Note: the PDK is modified. The flow below ran on IHP SG13G2 with a modified .lib file, in which the cells' delays, pin capacitances and power were randomly rescaled. The results are therefore not those of the original IHP SG13G2. The other PDK files (.lef, .gds, wire RC) are unchanged.

$ cat config.mk
export PLATFORM = ihp-sg13g2
export DESIGN_NAME = aes_keyram_ctrl_param
export DESIGN_NICKNAME = d
export VERILOG_FILES = /design/src/rtl/aes_keyram_ctrl_param.sv
export SDC_FILE = /design/constraint.sdc
export NUM_CORES = 1
export LEC_CHECK = 0
export ABC_CLOCK_PERIOD_IN_PS = 800
export BUFFER_PORTS_ARGS = -buffer_cell sg13g2_buf_2
export CORE_MARGIN = 24
export CORE_UTILIZATION = 45
export DETAILED_ROUTE_END_ITERATION = 10
export LIB_FILES = /design/modified/sg13g2_stdcell_typ_1p20V_25C.lib
export PLACE_DENSITY = 0.75
export SYNTH_ARGS = -nofsm -noshare
export SYNTH_HDL_FRONTEND = slang
export SYNTH_SLANG_ARGS = --single-unit
$ cat constraint.sdc
create_clock -name clk -period 0.8 [get_ports clk]
set_input_delay 0.08 -clock clk [delete_from_list [all_inputs] [get_ports clk]]
set_output_delay 0.08 -clock clk [all_outputs]
set_load 0.01 [all_outputs]
$ cat src/rtl/aes_keyram_ctrl_param.sv
// aes_keyram_ctrl_param
// ---------------------------------------------------------------------------
// Round-key RAM read controller. It fetches one round key as BEATS consecutive
// RAM words, assembles it in a shadow register and publishes it on
// key_round_rd with a one-cycle key_valid pulse. Round order is ascending
// (encrypt) or descending (decrypt). One extra request can be queued while a
// fetch is in flight. Overflow requests are dropped and flagged on key_err.
//
// Handshake: key_req is a single-cycle request pulse. Each accepted request
// produces exactly one key_valid pulse, in request order. A request is
// accepted when the controller is idle, or when it is busy and nothing is
// queued yet. Otherwise the request is dropped and key_err is set.
// key_round_rd, round_idx and key_last are meaningful while key_valid is high.
// key_round_rd and round_idx then hold until the next key_valid.
//
// Optional build macro:
//   KEYRAM_RDLAT2_EN - RAM read latency of 2 cycles (output-registered BRAM).
//                      When it is not defined the read latency is 1 cycle.
//
// Ports:
//   clk          clock
//   kill_n       asynchronous active-low reset
//   en_wr        key-expansion write enable; owns the RAM address, aborts fetch
//   addr_wr      key-expansion write address
//   key_start    pulse: latch dir, reload round pointer, abort any fetch
//   dir          0 = ascending rounds, 1 = descending rounds
//   key_req      pulse: request the next round key
//   ram_out      RAM read data
//   addr         RAM address (addr_wr while en_wr, else read address)
//   key_round_rd assembled round key
//   key_valid    one-cycle pulse: key_round_rd updated
//   key_last     final round of the sequence, with key_valid
//   round_idx    round index of key_round_rd
//   busy         fetch in progress
//   key_err      sticky request overflow, cleared by key_start
// ---------------------------------------------------------------------------
module aes_keyram_ctrl_param #(
  parameter int RAM_DW     = 64,
  parameter int KEY_W      = 128,
  parameter int NUM_ROUNDS = 11,
  parameter int ADDR_W     = 5,
  localparam int RIDX_W    = (NUM_ROUNDS > 1) ? $clog2(NUM_ROUNDS) : 1
) (
  input  logic              clk,
  input  logic              kill_n,
  input  logic              en_wr,
  input  logic [ADDR_W-1:0] addr_wr,
  input  logic              key_start,
  input  logic              dir,
  input  logic              key_req,
  input  logic [RAM_DW-1:0] ram_out,
  output logic [ADDR_W-1:0] addr,
  output logic [KEY_W-1:0]  key_round_rd,
  output logic              key_valid,
  output logic              key_last,
  output logic [RIDX_W-1:0] round_idx,
  output logic              busy,
  output logic              key_err
);

  // KEY_W must be an integer multiple of RAM_DW.
  localparam int BEATS  = KEY_W / RAM_DW;
  localparam int BEAT_W = (BEATS > 1) ? $clog2(BEATS) : 1;
`ifdef KEYRAM_RDLAT2_EN
  localparam int RDLAT  = 2;
`else
  localparam int RDLAT  = 1;
`endif

  typedef enum logic [1:0] {IDLE, ISSUE, DRAIN, DONE} state_t;

  state_t             state, state_d;
  logic [BEAT_W-1:0]  beat;        // beat being addressed in ISSUE
  logic [BEAT_W-1:0]  cap_beat;    // beat whose data is on ram_out
  logic [RDLAT-1:0]   pipe;        // tracks issued beats through the RAM latency
  logic [KEY_W-1:0]   shadow;
  logic [KEY_W-1:0]   key_next;
  logic [RIDX_W-1:0]  ptr, ptr_step, start_ptr;
  logic               dir_r;
  logic               pending;
  logic [ADDR_W-1:0]  addr_rd;
  logic               abort, req_ok, cap_en, cap_last, issue_last;

  // en_wr owns the RAM port and swallows any request issued alongside it.
  assign abort      = en_wr | key_start;
  assign req_ok     = key_req & ~en_wr;
  assign cap_en     = pipe[RDLAT-1];
  assign cap_last   = (cap_beat == BEAT_W'(BEATS-1));
  assign issue_last = (beat == BEAT_W'(BEATS-1));

  assign addr_rd = ADDR_W'(32'(ptr) * BEATS + 32'(beat));
  assign addr    = en_wr ? addr_wr : addr_rd;

  assign busy      = (state != IDLE);
  // A DONE cycle means the key is already registered. An abort arriving in
  // that same cycle only affects what follows.
  assign key_valid = (state == DONE);
  assign key_last  = (state == DONE) &&
                     (dir_r ? (round_idx == '0)
                            : (round_idx == RIDX_W'(NUM_ROUNDS-1)));

  // Start value: key_start takes the new direction, other aborts keep dir_r.
  assign start_ptr = (key_start ? dir : dir_r) ? RIDX_W'(NUM_ROUNDS-1) : '0;

  always_comb begin
    ptr_step = ptr;
    if (dir_r) ptr_step = (ptr == '0) ? RIDX_W'(NUM_ROUNDS-1) : ptr - 1'b1;
    else       ptr_step = (ptr == RIDX_W'(NUM_ROUNDS-1)) ? '0 : ptr + 1'b1;
  end

  // Final beat goes straight from ram_out into the published key. A partial
  // key therefore never appears on key_round_rd.
  always_comb begin
    key_next = shadow;
    key_next[32'(cap_beat) * RAM_DW +: RAM_DW] = ram_out;
  end

  always_comb begin
    state_d = state;
    case (state)
      IDLE:    if (req_ok) state_d = ISSUE;
      ISSUE:   if (issue_last) state_d = DRAIN;
      DRAIN:   if (cap_en && cap_last) state_d = DONE;
      DONE:    state_d = (pending || req_ok) ? ISSUE : IDLE;
      default: state_d = IDLE;
    endcase
    // A start paired with a request restarts immediately on the new pointer.
    if (abort) state_d = (key_start && req_ok) ? ISSUE : IDLE;
  end

  always_ff @(posedge clk or negedge kill_n) begin
    if (!kill_n) begin
      state        <= IDLE;
      beat         <= '0;
      cap_beat     <= '0;
      pipe         <= '0;
      shadow       <= '0;
      key_round_rd <= '0;
      round_idx    <= '0;
      ptr          <= '0;
      dir_r        <= 1'b0;
      pending      <= 1'b0;
      key_err      <= 1'b0;
    end else begin
      state <= state_d;
      if (abort) begin
        // Flushing the capture pipe discards RAM data still in flight.
        beat     <= '0;
        cap_beat <= '0;
        pipe     <= '0;
        pending  <= 1'b0;
        ptr      <= start_ptr;
        if (key_start) begin
          dir_r   <= dir;
          key_err <= 1'b0;
        end
      end else begin
        pipe <= RDLAT'({pipe, state == ISSUE});
        if (state == ISSUE) beat <= issue_last ? '0 : beat + 1'b1;
        if (cap_en) begin
          shadow[32'(cap_beat) * RAM_DW +: RAM_DW] <= ram_out;
          if (cap_last) begin
            key_round_rd <= key_next;
            round_idx    <= ptr;
            cap_beat     <= '0;
          end else begin
            cap_beat <= cap_beat + 1'b1;
          end
        end
        case (state)
          ISSUE, DRAIN: begin
            if (req_ok) begin
              if (pending) key_err <= 1'b1;
              else         pending <= 1'b1;
            end
          end
          DONE: begin
            ptr <= ptr_step;
            // A queued request launches now. A fresh request in this cycle
            // either takes the free slot or, if one was queued, overflows.
            if (pending) begin
              pending <= 1'b0;
              if (req_ok) key_err <= 1'b1;
            end
          end
          default: ;
        endcase
      end
    end
  end

endmodule

$ cat ihp-sg13g2_excerpts/config.mk
# From ihp-sg13g2/config.mk (excerpt)
# The design's config.mk overrides what is set with ?=.
export DONT_USE_CELLS += \
sg13g2_lgcp_1 \
sg13g2_sighold \
sg13g2_slgcp_1 \
sg13g2_dfrbp_2
export IO_PLACER_V ?= Metal2
export IO_PLACER_H ?= Metal3
export MIN_ROUTING_LAYER    ?= Metal2
export MAX_ROUTING_LAYER    ?= Metal5
$ cat ihp-sg13g2_excerpts/tech.lef
# From ihp-sg13g2/lef/sg13g2_tech.lef (excerpt)
LAYER Metal1
  TYPE ROUTING ;
  DIRECTION HORIZONTAL ;
  PITCH 0.42 ;
  WIDTH 0.16 ;
END Metal1
LAYER Metal2
  TYPE ROUTING ;
  DIRECTION VERTICAL ;
  PITCH 0.48 ;
  WIDTH 0.20 ;
END Metal2
LAYER Metal3
  TYPE ROUTING ;
  DIRECTION HORIZONTAL ;
  PITCH 0.42 ;
  WIDTH 0.20 ;
END Metal3
LAYER Metal4
  TYPE ROUTING ;
  DIRECTION VERTICAL ;
  PITCH 0.48 ;
  WIDTH 0.20 ;
END Metal4
LAYER Metal5
  TYPE ROUTING ;
  DIRECTION HORIZONTAL ;
  PITCH 0.42 ;
  WIDTH 0.20 ;
END Metal5
# From ihp-sg13g2/lef/sg13g2_stdcell.lef (excerpt)
SITE CoreSite
  CLASS CORE ;
  SIZE 0.48 BY 3.78 ;
END CoreSite
$ cat ihp-sg13g2_excerpts/setRC.tcl
# From ihp-sg13g2/setRC.tcl (excerpt)
# Resistance in kohm and capacitance in pF, per um of wire. Final timing uses extracted values instead.
set_layer_rc -layer Metal2 -resistance 2.53519E-03 -capacitance 1.69121E-04
set_layer_rc -layer Metal3 -resistance 1.54329E-03 -capacitance 1.82832E-04
set_layer_rc -layer Metal4 -resistance 6.31424E-04 -capacitance 1.66454E-04
set_layer_rc -layer Metal5 -resistance 6.84051E-04 -capacitance 8.57431E-05
set_wire_rc -signal -resistance 2.07259E-03 -capacitance 1.73072E-04
set_wire_rc -clock -resistance 2.48603E-03 -capacitance 1.44812E-04
$ cat ihp-sg13g2_excerpts/modified/cells.lib
/* Modified .lib (not the original IHP SG13G2 values) */
/* An excerpt, not the whole library; the values are the modified ones that the flow read. It holds,
   for a selection of cell families, the type with the most instances after synthesis of run 1. Some
   cells of the worst setup path after layout of run 1 are included. Delay tables are given for some
   arcs of that path, cut to the rows and columns near its slews and loads. Where several tables fit
   an arc's edges, the slowest sets its delay; tables that set no delay on this path are left out.
   Further tables are examples, with their first few index points only. Other cells, attributes and
   tables are omitted. */
/* /design/modified/sg13g2_stdcell_typ_1p20V_25C.lib (modified) */
library (sg13g2_stdcell_typ_1p20V_25C) {
  delay_model : table_lookup;
  capacitive_load_unit (1,pf);
  leakage_power_unit : "1pW";
  time_unit : "1ns";
  voltage_unit : "1V";
  nom_voltage : 1.2;
  power_lut_template (POWER_7x7ds1) {
    variable_1 : input_transition_time;
    variable_2 : total_output_net_capacitance;
  }
  lu_table_template (TIMING_DELAY_7x7ds1) {
    variable_1 : input_net_transition;
    variable_2 : total_output_net_capacitance;
  }
  power_lut_template (passive_POWER_7x1ds1) {
    variable_1 : input_transition_time;
  }
  cell (sg13g2_a21oi_1) {
    area : 9.072;
    cell_leakage_power : 159.123;
    pin (Y) {
      direction : "output";
      function : "!((A1*A2)+B1)";
      max_capacitance : 0.3;
    }
    pin (A1) {
      direction : "input";
      capacitance : 0.002381;
      rise_capacitance : 0.00235888;
      fall_capacitance : 0.00240312;
    }
    pin (A2) {
      direction : "input";
      capacitance : 0.0024091;
      rise_capacitance : 0.0024457;
      fall_capacitance : 0.0023725;
    }
    pin (B1) {
      direction : "input";
      capacitance : 0.00227385;
      rise_capacitance : 0.00232955;
      fall_capacitance : 0.00221815;
    }
  }
  cell (sg13g2_a22oi_1) {
    area : 10.8486;
    pin (Y) {
      direction : "output";
      function : "!((A1*A2)+(B1*B2))";
      max_capacitance : 0.3;
      timing () {
        related_pin : "B2";
        timing_sense : negative_unate;
        timing_type : combinational;
        when : "(A1 * !A2)";
        cell_fall (TIMING_DELAY_7x7ds1) {
          index_1 ("0.0186, 0.0966");
          index_2 ("0.001, 0.0234");
          values ( \
            "0.0266441, 0.0989512", \
            "0.0460847, 0.131223" \
          );
        }
      }
    }
    pin (A1) {
      direction : "input";
      capacitance : 0.00245185;
      rise_capacitance : 0.00243365;
      fall_capacitance : 0.00247005;
    }
    pin (A2) {
      direction : "input";
      capacitance : 0.0024456;
      rise_capacitance : 0.00248618;
      fall_capacitance : 0.00240502;
    }
    pin (B1) {
      direction : "input";
      capacitance : 0.00239992;
      rise_capacitance : 0.00250829;
      fall_capacitance : 0.00229155;
    }
    pin (B2) {
      direction : "input";
      capacitance : 0.00238216;
      rise_capacitance : 0.00243224;
      fall_capacitance : 0.00233208;
    }
  }
  cell (sg13g2_and3_1) {
    area : 12.7008;
    cell_leakage_power : 228.793;
    pin (X) {
      direction : "output";
      function : "(A*B*C)";
      max_capacitance : 0.3;
      timing () {
        related_pin : "A";
        timing_sense : positive_unate;
        timing_type : combinational;
        cell_rise (TIMING_DELAY_7x7ds1) {
          index_1 ("0.0186, 0.0966");
          index_2 ("0.001, 0.0234, 0.039");
          values ( \
            "0.0952944, 0.175438, 0.222039", \
            "0.129002, 0.209687, 0.256593" \
          );
        }
      }
    }
    pin (A) {
      direction : "input";
      capacitance : 0.00304286;
      rise_capacitance : 0.00303432;
      fall_capacitance : 0.0030514;
    }
    pin (B) {
      direction : "input";
      capacitance : 0.00301729;
      rise_capacitance : 0.00306784;
      fall_capacitance : 0.00296675;
    }
    pin (C) {
      direction : "input";
      capacitance : 0.00302698;
      rise_capacitance : 0.00309193;
      fall_capacitance : 0.00296202;
    }
  }
  cell (sg13g2_buf_2) {
    area : 9.072;
    pin (X) {
      direction : "output";
      function : "A";
      max_capacitance : 0.6;
      timing () {
        related_pin : "A";
        timing_sense : positive_unate;
        timing_type : combinational;
        cell_rise (TIMING_DELAY_7x7ds1) {
          index_1 ("0.0186, 0.0966");
          index_2 ("0.001, 0.0468, 0.078");
          values ( \
            "0.0594324, 0.133774, 0.180165", \
            "0.0991189, 0.174606, 0.220946" \
          );
        }
      }
    }
    pin (A) {
      direction : "input";
      capacitance : 0.00261926;
      rise_capacitance : 0.002663;
      fall_capacitance : 0.00257552;
    }
  }
  cell (sg13g2_buf_4) {
    area : 14.5152;
    cell_leakage_power : 762.42;
    pin (X) {
      direction : "output";
      function : "A";
      max_capacitance : 1.2;
      internal_power () {
        related_pin : "A";
        rise_power (POWER_7x7ds1) {
          index_1 ("0.0186, 0.0966");
          index_2 ("0.001, 0.0936");
          values ( \
            "0.0157859, 0.0173444", \
            "0.0155546, 0.0166415" \
          );
        }
      }
    }
    pin (A) {
      direction : "input";
      capacitance : 0.00370215;
      rise_capacitance : 0.0038592;
      fall_capacitance : 0.00354511;
    }
  }
  cell (sg13g2_dfrbpq_1) {
    area : 48.9888;
    cell_leakage_power : 806.615;
    pin (Q) {
      direction : "output";
      function : "IQ";
      max_capacitance : 0.3;
    }
    pin (CLK) {
      direction : "input";
      capacitance : 0.00315744;
      rise_capacitance : 0.00338506;
      fall_capacitance : 0.00289187;
      internal_power () {
        rise_power (passive_POWER_7x1ds1) {
          index_1 ("0.0186, 0.0966, 0.174");
          values ( \
            "0.00718042, 0.00692933, 0.00694648" \
          );
        }
      }
    }
    pin (D) {
      direction : "input";
      capacitance : 0.00161837;
      rise_capacitance : 0.00160686;
      fall_capacitance : 0.00162988;
    }
    pin (RESET_B) {
      direction : "input";
      capacitance : 0.00579879;
      rise_capacitance : 0.00581011;
      fall_capacitance : 0.00578935;
    }
    ff (IQ,IQN) {
      clear : "RESET_B'";
      clocked_on : "CLK";
      next_state : "D";
    }
  }
  cell (sg13g2_dfrbpq_2) {
    area : 50.8032;
    pin (Q) {
      direction : "output";
      function : "IQ";
      max_capacitance : 0.6;
      timing () {
        related_pin : "CLK";
        timing_sense : non_unate;
        timing_type : rising_edge;
        cell_fall (TIMING_DELAY_7x7ds1) {
          index_1 ("0.0186, 0.0966, 0.174");
          index_2 ("0.001, 0.0468, 0.078");
          values ( \
            "0.140109, 0.192502, 0.221952", \
            "0.171673, 0.224006, 0.253488", \
            "0.192938, 0.245267, 0.274751" \
          );
        }
      }
    }
    pin (CLK) {
      direction : "input";
      capacitance : 0.00316813;
      rise_capacitance : 0.00339614;
      fall_capacitance : 0.00290211;
    }
    pin (D) {
      direction : "input";
      capacitance : 0.00162254;
      rise_capacitance : 0.0016112;
      fall_capacitance : 0.00163389;
    }
    pin (RESET_B) {
      direction : "input";
      capacitance : 0.00584902;
      rise_capacitance : 0.00586083;
      fall_capacitance : 0.00583918;
    }
    ff (IQ,IQN) {
      clear : "RESET_B'";
      clocked_on : "CLK";
      next_state : "D";
    }
  }
  cell (sg13g2_inv_1) {
    area : 5.4432;
    cell_leakage_power : 85.6844;
    pin (Y) {
      direction : "output";
      function : "!(A)";
      max_capacitance : 0.3;
      timing () {
        related_pin : "A";
        timing_sense : negative_unate;
        timing_type : combinational;
        cell_rise (TIMING_DELAY_7x7ds1) {
          index_1 ("0.0186, 0.0966");
          index_2 ("0.001, 0.0234");
          values ( \
            "0.0203591, 0.0840479", \
            "0.0394351, 0.126105" \
          );
        }
      }
    }
    pin (A) {
      direction : "input";
      capacitance : 0.00286745;
      rise_capacitance : 0.0029192;
      fall_capacitance : 0.00281571;
    }
  }
  cell (sg13g2_mux2_1) {
    area : 18.144;
    cell_leakage_power : 332.558;
    pin (X) {
      direction : "output";
      function : "(!S*A0)+(S*A1)";
      max_capacitance : 0.3;
      timing () {
        related_pin : "A0";
        timing_sense : positive_unate;
        timing_type : combinational;
        cell_rise (TIMING_DELAY_7x7ds1) {
          index_1 ("0.0186, 0.0966, 0.174");
          index_2 ("0.001, 0.0234, 0.039");
          values ( \
            "0.0544337, 0.103091, 0.133675", \
            "0.0789026, 0.127789, 0.15844", \
            "0.0955535, 0.145055, 0.175805" \
          );
        }
      }
      internal_power () {
        related_pin : "S";
        rise_power (POWER_7x7ds1) {
          index_1 ("0.0186, 0.0966, 0.174");
          index_2 ("0.001, 0.0234, 0.039");
          values ( \
            "0.00544606, 0.00567442, 0.00569092", \
            "0.00539126, 0.00560804, 0.00564308", \
            "0.00537254, 0.00554684, 0.0055838" \
          );
        }
      }
    }
    pin (A0) {
      direction : "input";
      capacitance : 0.00308641;
      rise_capacitance : 0.00313354;
      fall_capacitance : 0.00303927;
    }
    pin (A1) {
      direction : "input";
      capacitance : 0.00320192;
      rise_capacitance : 0.00324886;
      fall_capacitance : 0.00315498;
    }
    pin (S) {
      direction : "input";
      capacitance : 0.00560584;
      rise_capacitance : 0.00565721;
      fall_capacitance : 0.00555447;
    }
  }
  cell (sg13g2_nand2_1) {
    area : 7.2576;
    cell_leakage_power : 127.556;
    pin (Y) {
      direction : "output";
      function : "!(A*B)";
      max_capacitance : 0.3;
      timing () {
        related_pin : "A";
        timing_sense : negative_unate;
        timing_type : combinational;
        cell_rise (TIMING_DELAY_7x7ds1) {
          index_1 ("0.0186, 0.0966, 0.174");
          index_2 ("0.001, 0.0234, 0.039");
          values ( \
            "0.0204462, 0.0781743, 0.117086", \
            "0.039335, 0.116562, 0.156862", \
            "0.0487614, 0.146977, 0.192091" \
          );
        }
      }
    }
    pin (A) {
      direction : "input";
      capacitance : 0.00323224;
      rise_capacitance : 0.00327896;
      fall_capacitance : 0.00318553;
    }
    pin (B) {
      direction : "input";
      capacitance : 0.00333549;
      rise_capacitance : 0.00346755;
      fall_capacitance : 0.00320342;
    }
  }
  cell (sg13g2_nor2_1) {
    area : 7.2576;
    cell_leakage_power : 106.142;
    pin (Y) {
      direction : "output";
      function : "!(A+B)";
      max_capacitance : 0.3;
    }
    pin (A) {
      direction : "input";
      capacitance : 0.00243254;
      rise_capacitance : 0.00240974;
      fall_capacitance : 0.00245534;
    }
    pin (B) {
      direction : "input";
      capacitance : 0.00233525;
      rise_capacitance : 0.00239422;
      fall_capacitance : 0.00227627;
    }
  }
  cell (sg13g2_nor2b_1) {
    area : 9.072;
    pin (Y) {
      direction : "output";
      function : "!(A+!B_N)";
      max_capacitance : 0.3;
      timing () {
        related_pin : "A";
        timing_sense : negative_unate;
        timing_type : combinational;
        cell_rise (TIMING_DELAY_7x7ds1) {
          index_1 ("0.0186, 0.0966");
          index_2 ("0.001, 0.0234");
          values ( \
            "0.0233125, 0.110938", \
            "0.0384477, 0.134218" \
          );
        }
      }
    }
    pin (A) {
      direction : "input";
      capacitance : 0.00233878;
      rise_capacitance : 0.0023979;
      fall_capacitance : 0.00227966;
    }
    pin (B_N) {
      direction : "input";
      capacitance : 0.00181274;
      rise_capacitance : 0.0018369;
      fall_capacitance : 0.00178859;
    }
  }
  cell (sg13g2_o21ai_1) {
    area : 9.072;
    cell_leakage_power : 235.55;
    pin (Y) {
      direction : "output";
      function : "!((A1+A2)*B1)";
      max_capacitance : 0.3;
      timing () {
        related_pin : "A1";
        timing_sense : negative_unate;
        timing_type : combinational;
        cell_rise (TIMING_DELAY_7x7ds1) {
          index_1 ("0.0186, 0.0966");
          index_2 ("0.001, 0.0234, 0.039");
          values ( \
            "0.0621626, 0.207973, 0.307815", \
            "0.0886739, 0.23811, 0.338215" \
          );
        }
      }
    }
    pin (A1) {
      direction : "input";
      capacitance : 0.00364127;
      rise_capacitance : 0.00374131;
      fall_capacitance : 0.00354123;
    }
    pin (A2) {
      direction : "input";
      capacitance : 0.00360785;
      rise_capacitance : 0.00380974;
      fall_capacitance : 0.00340595;
    }
    pin (B1) {
      direction : "input";
      capacitance : 0.0034664;
      rise_capacitance : 0.00356359;
      fall_capacitance : 0.00336921;
    }
  }
  cell (sg13g2_or2_1) {
    area : 9.072;
    cell_leakage_power : 227.492;
    pin (X) {
      direction : "output";
      function : "(A+B)";
      max_capacitance : 0.3;
      timing () {
        related_pin : "A";
        timing_sense : positive_unate;
        timing_type : combinational;
        cell_rise (TIMING_DELAY_7x7ds1) {
          index_1 ("0.0186, 0.0966, 0.174");
          index_2 ("0.001, 0.0234");
          values ( \
            "0.0360747, 0.0782982", \
            "0.0598595, 0.102418", \
            "0.0751981, 0.118313" \
          );
        }
      }
    }
    pin (A) {
      direction : "input";
      capacitance : 0.0025675;
      rise_capacitance : 0.00255767;
      fall_capacitance : 0.00257732;
    }
    pin (B) {
      direction : "input";
      capacitance : 0.002389;
      rise_capacitance : 0.00244292;
      fall_capacitance : 0.00233508;
    }
  }
  cell (sg13g2_xnor2_1) {
    area : 14.5152;
    cell_leakage_power : 319.418;
    pin (Y) {
      direction : "output";
      function : "!(A^B)";
      max_capacitance : 0.3;
      timing () {
        related_pin : "A";
        timing_sense : non_unate;
        timing_type : combinational;
        cell_rise (TIMING_DELAY_7x7ds1) {
          index_1 ("0.0186, 0.0966");
          index_2 ("0.001, 0.0234, 0.039");
          values ( \
            "0.0391652, 0.134219, 0.19897", \
            "0.0589952, 0.15738, 0.222393" \
          );
        }
      }
    }
    pin (A) {
      direction : "input";
      capacitance : 0.00674615;
      rise_capacitance : 0.00678598;
      fall_capacitance : 0.00670632;
    }
    pin (B) {
      direction : "input";
      capacitance : 0.00610597;
      rise_capacitance : 0.00613153;
      fall_capacitance : 0.00608041;
    }
  }
}
The following results are with the modified .lib, not the original.
Use of the excerpt's cells after synthesis of run 1

Cells by type:

| library cell                  | number | area of all instances (um^2) |
|---|---|---|
| dfrbpq_1                      | 208    | 10189.7 |
| mux2_1                        | 200    | 3628.8 |
| nor2_1                        | 15     | 108.9 |
| buf_4                         | 14     | 203.2 |
| o21ai_1                       | 10     | 90.7 |
| buf_2                         | 9      | 81.6 |
| a21oi_1                       | 7      | 63.5 |
| a22oi_1                       | 6      | 65.1 |
| nor2b_1                       | 5      | 45.4 |
| nand2_1                       | 5      | 36.3 |
| or2_1                         | 4      | 36.3 |
| inv_1                         | 3      | 16.3 |
| xnor2_1                       | 2      | 29.0 |
| and3_1                        | 1      | 12.7 |
| types not in the excerpt (12) | 33     | 388.3 |
| total                         | 522    | 14995.8 |

Slew, load and delay along the final worst setup path of run 1

With extracted wires. A load is pins plus wire; the timer also models wire resistance, so a delay can differ from the table's value at that load.

Path kind: reg-to-output
Launch clock arrival: 0.3194 ns

Arc by arc:

| library cell | arc      | transitions  | input wire delay (ns) | slew at the input (ns) | fanout | load (pF) | arc delay (ns) | output arrival (ns) |
|---|---|---|---|---|---|---|---|---|
| dfrbpq_2     | CLK to Q | rise to fall | 0.0000                | 0.0292                 | 2      | 0.0071    | 0.1514         | 0.4709 |
| buf_2        | A to X   | fall to fall | 0.0000                | 0.0213                 | 3      | 0.0112    | 0.0806         | 0.5515 |
| nor2b_1      | A to Y   | fall to rise | 0.0000                | 0.0313                 | 1      | 0.0050    | 0.0415         | 0.5931 |
| a22oi_1      | B2 to Y  | rise to fall | 0.0000                | 0.0394                 | 1      | 0.0091    | 0.0592         | 0.6524 |
| nor4_2       | D to Y   | fall to rise | 0.0001                | 0.0595                 | 1      | 0.0033    | 0.0588         | 0.7113 |
| buf_2        | A to X   | rise to rise | 0.0000                | 0.0623                 | 1      | 0.0171    | 0.1079         | 0.8192 |

Data arrival time: 0.8195 ns
Data required time: 0.7200 ns
Slack: -0.0995 ns

The following results are with the modified .lib, not the original.
==> results of run 1 <==
## layout make-up
type	instances	area, um2
clock buffers	33	1390
fillers	1298	10900
inverters	3	21.8
multi-input cells	276	4350
flip-flops and latches	208	10200
repair buffers	398	5550
## state kept, by name, summed over array words and instances, names as in the netlist
name / count
key_err: 1
round_idx: 4
cap_beat: 1
dir_r: 1
ptr: 4
beat: 1
state: 2
key_round_rd: 128
cap_en: 1
pending: 1
shadow: 64
## Yosys cell counts, types with 2 or more instances
master | count | area share
nand2_1 | 5 | 0.0024
buf_1 | 7 | 0.0034
xnor2_1 | 2 | 0.0019
a21o_1 | 2 | 0.0017
buf_8 | 5 | 0.0079
a22oi_1 | 6 | 0.0043
nor3_1 | 5 | 0.0030
nor2b_1 | 5 | 0.0030
nand3_1 | 3 | 0.0018
buf_4 | 14 | 0.014
o21ai_1 | 10 | 0.0060
nand2b_1 | 4 | 0.0024
dfrbpq_1 | 208 | 0.68
nor2_1 | 15 | 0.0073
inv_1 | 3 | 0.0011
or2_1 | 4 | 0.0024
nand3b_1 | 2 | 0.0017
buf_2 | 9 | 0.0054
a21oi_1 | 7 | 0.0042
mux2_1 | 200 | 0.24
## final timing paths
| path | from | to | slack (ns) |
|---|---|---|---|
| worst min-delay path | kill_n | key_round_rd[39] | 0.04 |
| worst max-delay path | dir_r | key_last | -0.1 |
| min in group clk | key_start | state[0] | 0.05 |
| worst max register to register | cap_en | key_round_rd[66] | -0.07 |
| max in group asynchronous | kill_n | key_round_rd[21] | 0.25 |
| worst min register to register | key_err | key_err | 0.23 |
## per-layer routing
| metal | share of wire | track usage | vias to the layer above | wire (um) |
|---|---|---|---|---|
| Metal1 | - | - | 2807 | - |
| Metal2 | 0.58 | 0.215 | 2616 | 19500 |
| Metal3 | 0.40 | 0.116 | 96 | 13300 |
| Metal4 | 0.017 | 0 | 3 | 568 |
| Metal5 | 0.00021 | 0 | - | 7 |
## power by group through the flow
stage	sequential, mW	combinational, mW	clock [mW]
final	10.1	1.18	7.91
after floorplan	10.1	0.369	0
after CTS	10.1	1.15	7.94
after global placement	10.2	0.876	0
after global routing	10.2	1.28	8.31
after detailed placement	10.2	0.922	0
## per-stage QoR
step           worst slack (ns)  total power [mW]  cells  TNS, ns
2_1_floorplan           0.00984              10.5    522        0
3_5_place_dp             -0.120              11.1    801   -13.93
3_3_place_gp            -0.0839              11.0    800    -8.15
5_1_grt                  -0.164              19.8    918   -12.55
4_1_cts                  -0.124              19.2    914    -7.28
6_report                -0.0995              19.2    918    -5.91
## placed cells by master (no fill, tap or decap)
cell,instances
buf_4,8
nand3_1,3
nor3_1,5
nand2_2,1
a221oi_1,1
nand2_1,4
dlygate4sd3_1,67
dfrbpq_1,200
inv_4,1
or2_1,4
inv_1,2
nor2_2,2
mux2_1,200
a21oi_1,7
xor2_1,1
buf_8,36
a21o_1,2
a22oi_1,6
nand2b_1,4
buf_2,231
buf_16,56
and2_1,1
xnor2_1,2
and3_1,1
dfrbpq_2,8
nand3b_1,2
nor2b_1,5
nor4_2,1
o21ai_1,10
buf_1,33
nor2_1,14
## critical path, delay by kind of cell, from the launching register on
| kind | cells | cell delay, ns |
|---|---|---|
| AOI/OAI and AO/OA | 1 | 0.06 |
| buffers and inverters | 2 | 0.19 |
| DFF | 1 | 0.15 |
| and+or+nand+nor | 2 | 0.10 |
## what timing repair did
action / 4_1_cts / 5_1_grt
pin swaps: 1 / 2
hold endpoints to repair: 134 / 0
endpoints found under the setup margin: 178 / 193
setup buffers: 13 / 5
resized for setup: 57 / 36
hold buffers: 67 / 0
## cells by family after synthesis
family | count (synthesis) | synth area share
flip-flops | 208 | 0.680
multiplexers | 200 | 0.242
AND/OR/NAND/NOR | 47 | 0.0270
buffers and inverters | 38 | 0.0313
AO/OA/AOI/OAI | 26 | 0.0173
XOR/XNOR | 3 | 0.00290
==> metrics, run 1 <==
CP required=between 0.7 and 0.8 ns; pins over their fanout limit=0; Worst Reg-to-Reg Cells=6; Net Switching=roughly 3.9 mW; largest net degree at the start of global routing=9; die area=approximately 53000 um2; most used cell, CP=buf_2; status=finished with violations; syn_nets=597; fin crit period=~0.9 ns; row count=between 40 and 50; # DRC=0; Hold Worst Slack=about 0.044 ns; top_reg_cell synth=dfrbpq_1; vias in the first global route=a little over 6000; cell-internal power=around 15 mW; ratio of cells with drive above 1 in the final layout=0.375; cell leakage power=around 2200 nW; Die W=between 200 and 250 um; synthesis-stage register bit count=208; drt wl/cell=around 36 um; CTS tree=built; worst hold path class=input pin to asynchronous set/reset pin; GR Overflow Total=0; Routed Antenna Nets=0; core region area=32400 um2; DP HPWL=about 24000 um; Max Cap Viol=0; CP cell instances=buf_2 > nor2b_1 > a22oi_1 > nor4_2 > buf_2; Final Max Slew Viols=0; routed via count=approximately 5500; sw frac=0.202; CP max stage delay=0.15 ns; synth warn=1; sequential share of power=0.527; Clk pwr share=0.412; Clock transition at path regs=0.03 ns; Clock Latency Late Sink=~0.32 ns; Critical Path Slowest Stage Cell=dfrbpq_2; Setup crit start kind=flip-flop; Slew @ Worst Pin=0.282 ns; number of clock sinks=208; H-tree levels=2; global placer's final weighted congestion=roughly 0.57; Peak VDD IR=a little under 7 mV; Crit Path Max Fanout=3; Gate Count Post-Synth=between 500 and 600; placed cell areas=17800 um2; first-pass GRT wire length=approximately 50000 um; First DRT Iteration DRCs=roughly 340; TAP cells=0; Avg Inst Size Synth=28.7 um2; Hold Vio Cnt, Final=0; IO Port Bufs=around 220; Mapped Area=~15000 um2; CTS max path bufs=3; Final WS setup=-0.0995 ns; P per Cell Area=between 800 and 900 nW/um2; RSZ-0062 raised after global routing=yes; fin crit share=1.12; Routed WL=approximately 33000 um; NumNets Final=slightly below 1000; synth unique cells=26; Critical Path End Type=primary output; CTS Buf Count=31; Starting Density=0.463; initial antenna violation count=0; Final Util=0.664; Design Area, Final=about 22000 um2; part of the power in combinational logic=0.062; n_diodes=0; clk root buf=buf_8; critical path class=flip-flop to primary output; DRT Pass-1 Iters=4; Fin Clk Skew=0.00799 ns; fmax=between 1 and 1.5 GHz; CP arrival=between 0.8 and 0.9 ns; vias per inst=6.02; height of the die=between 200 and 250 um; P&R area growth vs syn=43.5%; Max-slew headroom=0.888; register area share after synthesis=0.680; # setup viols final=123; Total GRT Usage=0.0800; violated checks=setup timing; IO Pins=about 220
(Power assumes the default switching activity.)
==> run 2: changes to the inputs <==
- ABC_CLOCK_PERIOD_IN_PS: 800 -> 970
- PLACE_DENSITY: 0.75 -> 0.72
- clock period: 0.8 -> 0.97 ns (I/O delays scaled with it)
The following results are with the modified .lib, not the original.
==> metrics, run 2 (synthesized netlist as in run 1, its figures left out) <==
NumNets Final=973; ratio of cells with drive above 1 in the final layout=0.343; row count=47; # setup viols final=0; largest net degree at the start of global routing=9; First DRT Iteration DRCs=196; routed via count=5286; Top reg by flops=key_round_rd; cell leakage power=2300 nW; Net Switching=between 3 and 4 mW; # DRC=0; Worst Reg-to-Reg Cells=5; n_diodes=0; status=completed; fin crit period=between 0.9 and 1 ns; die area=between 50000 and 60000 um2; cell-internal power=about 13 mW; worst hold path class=input pin to flip-flop; P&R area growth vs syn=33.5%; global placer's final weighted congestion=around 0.57; Clk pwr share=0.413; delay-heaviest family, CP=buffers and inverters; RSZ-0062 raised after global routing=no; RR Endpoint=key_round_rd[24]; IO Pins=216; highest metal used=Metal5; sw frac=0.198; CP cell instances=buf_8 > nor2b_1 > a22oi_1 > nor4_2 > buf_2; core region area=32400 um2; Starting Density=0.463; vias in the first global route=a little under 6000; P per Cell Area=a little under 800 nW/um2; Hold Vio Cnt, Final=0; height of the die=approximately 230 um; HP Start=en_wr; sequential share of power=0.531; WL Metal4=108 um; Top Registers=key_round_rd x128, shadow x64; Layout fillers=approximately 1400; RR Startpoint=cap_en; final setup TNS=0 ns; Peak VDD IR=~14 mV; clk root buf=buf_8; fmax=roughly 1.1 GHz; Buf/Inv on CP=2; TAP cells=0; Clock transition at path regs=0.03 ns; Slew @ Worst Pin=around 0.27 ns; Metal2 WL=around 16000 um; Clock Latency Late Sink=between 0.3 and 0.4 ns; cell total after placement=between 700 and 800; Routed WL=30700 um; Max Cap Viol=0; Setup crit start kind=flip-flop; most common cell after layout, fill and taps aside=buf_2; Crit Path Max Fanout=6; pins over their fanout limit=0; Max-slew headroom=0.891; H-tree levels=2; critical path class=flip-flop to primary output; CP max stage delay=~0.16 ns; IO Port Bufs=about 220; drt wl/cell=34.2 um; CTS Buf Count=31; vias per inst=around 5.9; WL Metal3=approximately 14000 um; first-pass GRT wire length=around 46000 um; DRT Pass-1 Iters=4; Final Max Slew Viols=0; Fin Clk Skew=approximately 0.0096 ns; Critical Path Slowest Stage Cell=dfrbpq_2; Critical Path End Type=primary output; number of clock sinks=208; DP HPWL=~24000 um; Worst Hold End=key_err; most frequent cells in the layout=240 x buf_2, 203 x dfrbpq_1, 200 x mux2_1, 68 x dlygate4sd3_1, 44 x buf_1; initial antenna violation count=0; CTS tree=built; flop-to-flop setup slack=roughly 0.070 ns; CP required=just under 0.9 ns; CTS max path bufs=3; Routed Antenna Nets=0; CP arrival=0.81 ns; fin crit share=0.937; part of the power in combinational logic=0.056; number of flip-flops under the largest register name=approximately 130; Hold Path Depth=5; GR Overflow Total=0; Non-Filler Instances=898; Die W=231 um; Total GRT Usage=0.0743
## run 2: cell count changes in the layout (fill, tap and decap cells not counted), sizes merged
| cell | before | now |
|---|---|---|
| buf | 364 | 343 |
| dlygate4sd3 | 67 | 68 |
## run 2: power by group through the flow
stage	Combinational, mW	Sequential [mW]	Clock (mW)
final	0.878	8.34	6.48
after global routing	0.964	8.38	6.83
after CTS	0.881	8.34	6.54
after detailed placement	0.712	8.41	0
after global placement	0.686	8.38	0
after floorplan	0.302	8.33	0
## run 2: how the worst max path moves through the flow
stage,cells after the start,start,slack (ns),end
after floorplan,8,key_start,0.13,key_round_rd[100]
after global routing,5,dir_r,0.004,key_last
final,5,dir_r,0.06,key_last
after detailed placement,5,kill_n,-0.20,shadow[27]
after CTS,3,ptr[2],0.002,addr[3]
after global placement,6,en_wr,0.03,shadow[6]
## run 2: per-stage QoR
step                cell area (um2)  power, mW  hold slack, ns  utilization  setup WS [ns]
finish                        20000       15.7          0.0776        0.618         0.0611
global route                  20000       16.2          0.0735        0.618        0.00403
CTS                           20000       15.8          0.0518        0.617        0.00163
detailed placement            17400       9.12           0.236        0.538         -0.195
global placement              17400       9.07           0.229        0.538         0.0332
floorplan                     15000       8.63           0.178            -          0.125
## run 2: timing repair
action / 4_1_cts / 5_1_grt
endpoints found under the hold margin: 135 / 0
resized for setup: 6 / 9
endpoints found under the setup margin: 3 / 10
setup buffers: 2 / 0
hold buffers: 68 / 0
pin swaps: 1 / 0
## run 2: worst register-to-register path: stages (launching register included)
cell and delay, ns:
dfrbpq_1 0.17, nand3_1 0.05, buf_4 0.15, buf_4 0.15, buf_4 0.15, mux2_1 0.13
## run 2: metal layers
metal	global-route usage	vias up
Metal1	-	2768
Metal5	0	-
Metal2	0.179	2487
Metal3	0.123	29
Metal4	0.000161	2
## run 2: layout make-up
class	count	area [um2]	area share
Inverter	3	18.1	0.000906
Sequential cell	208	10200	0.509
Multi-Input combinational cell	276	4350	0.217
Clock buffer	33	1390	0.0693
Timing Repair Buffer	378	4070	0.203
==> run 3: changes to the inputs <==
- CAP_MARGIN: default -> 10
- MAX_ROUTING_LAYER: default -> Metal4
The following results are with the modified .lib, not the original.
==> metrics, run 3 (synthesized netlist as in run 1, its figures left out) <==
CTS max path bufs=3; initial antenna violation count=0; HP Start=en_wr; most frequent cells in the layout=240 x buf_2, 203 x dfrbpq_1, 200 x mux2_1, 68 x dlygate4sd3_1, 44 x buf_1; final setup TNS=0 ns; Setup crit start kind=flip-flop; IO Port Bufs=215; drt wl/cell=around 34 um; Peak VDD IR=13.8 mV; placed cell areas=around 17000 um2; number of clock sinks=208; clk root buf=buf_8; WL Metal4=96 um; DP HPWL=between 20000 and 25000 um; fmax=1.10 GHz; WL Metal3=14200 um; vias in the first global route=between 5000 and 6000; fin crit period=0.909 ns; largest net degree at the start of global routing=9; worst setup path endpoint=key_last; Design Area, Final=20000 um2; global placer's final weighted congestion=between 0.7 and 0.8; First DRT Iteration DRCs=between 150 and 200; worst setup path start=dir_r; Clock Latency Late Sink=roughly 0.32 ns; pins over their fanout limit=0; Slew @ Worst Pin=0.270 ns; Non-Filler Instances=898; # setup viols final=0; n_diodes=0; core region area=about 32000 um2; Top Registers=key_round_rd x128, shadow x64; Die W=about 230 um; critical path class=flip-flop to primary output; overall power=approximately 16 mW; NumNets Final=973; P&R area growth vs syn=33.5%; CP required=about 0.87 ns; RR Endpoint=key_round_rd[24]; row count=47; first-pass GRT wire length=about 46000 um; height of the die=approximately 230 um; RSZ-0062 raised after global routing=no; RR Startpoint=cap_en; # DRC=0; pre-CTS WS=-0.195 ns; Routed Antenna Nets=0; cell leakage power=about 2300 nW; GR Overflow Total=0; fin crit share=0.937; flop-to-flop setup slack=~0.070 ns; worst hold path class=input pin to flip-flop; Final WS setup=about 0.061 ns; Total GRT Usage=0.103; P per Cell Area=approximately 780 nW/um2; Top reg by flops=key_round_rd; CP arrival=between 0.8 and 0.9 ns; Clock transition at path regs=roughly 0.030 ns; Final Max Slew Viols=0; Max Cap Viol=0; Fin Clk Skew=0.00930 ns; number of flip-flops under the largest register name=128; routed via count=around 5300; Critical Path End Type=primary output; die area=~53000 um2; Routed WL=between 30000 and 40000 um; H-tree levels=2; CTS Buf Count=31; ratio of cells with drive above 1 in the final layout=0.343; Final Util=0.618; status=completed; CTS tree=built; cell total after placement=795; DRT Pass-1 Iters=4; Starting Density=0.463; Layout fillers=1426; Max-slew headroom=0.892; most common cell after layout, fill and taps aside=buf_2; vias per inst=approximately 6; Worst Reg-to-Reg Cells=5; Hold Vio Cnt, Final=0; IO Pins=around 220; Hold Worst Slack=approximately 0.08 ns; area occupied by multi-input gates=4350 um2; Crit Path Max Fanout=6; TAP cells=0; Metal2 WL=approximately 16000 um; Seq. cell area=around 10000 um2
## run 3: cell counts in the layout (fill, tap and decap cells not counted)
No cell type changed its count.
## run 3: how the worst min path moves through the flow
| stage | to | cells after the start |
|---|---|---|
| global route | dir_r | 3 |
| detailed placement | key_err | 2 |
| floorplan | beat | 0 |
| finish | key_err | 5 |
| global placement | key_err | 2 |
| CTS | dir_r | 3 |
## run 3: timing repair
action                     in CTS  in global routing
hold buffers                   68                  0
resized for setup               6                  9
setup buffers                   2                  0
setup endpoints to repair       3                 10
hold endpoints to repair      135                  0
pin swaps                       1                  0
## run 3: area by class of cell
class | count | area share
Timing Repair Buffer | 378 | 0.203
Sequential cell | 208 | 0.509
Multi-Input combinational cell | 276 | 0.217
Inverter | 3 | 0.000906
Clock buffer | 33 | 0.0693
## run 3: critical path: stages (launching register included)
cell and delay (ns):
dfrbpq_2 0.16, buf_8 0.08, nor2b_1 0.03, a22oi_1 0.05, nor4_2 0.06, buf_2 0.11
## run 3: routing by layer
layer | global-route usage | vias to the layer above | share of wire
Metal5 | - | - | 0
Metal4 | 0.0000805 | 0 | 0.0031
Metal3 | 0.124 | 28 | 0.46
Metal2 | 0.179 | 2489 | 0.54
Metal1 | - | 2766 | -
## run 3: power by group
group          total (mW)  internal (mW)  switching, mW
Clock                6.48           4.00           2.48
Sequential           8.34           8.10          0.238
Combinational       0.879          0.484          0.395
Total                15.7           12.6           3.11
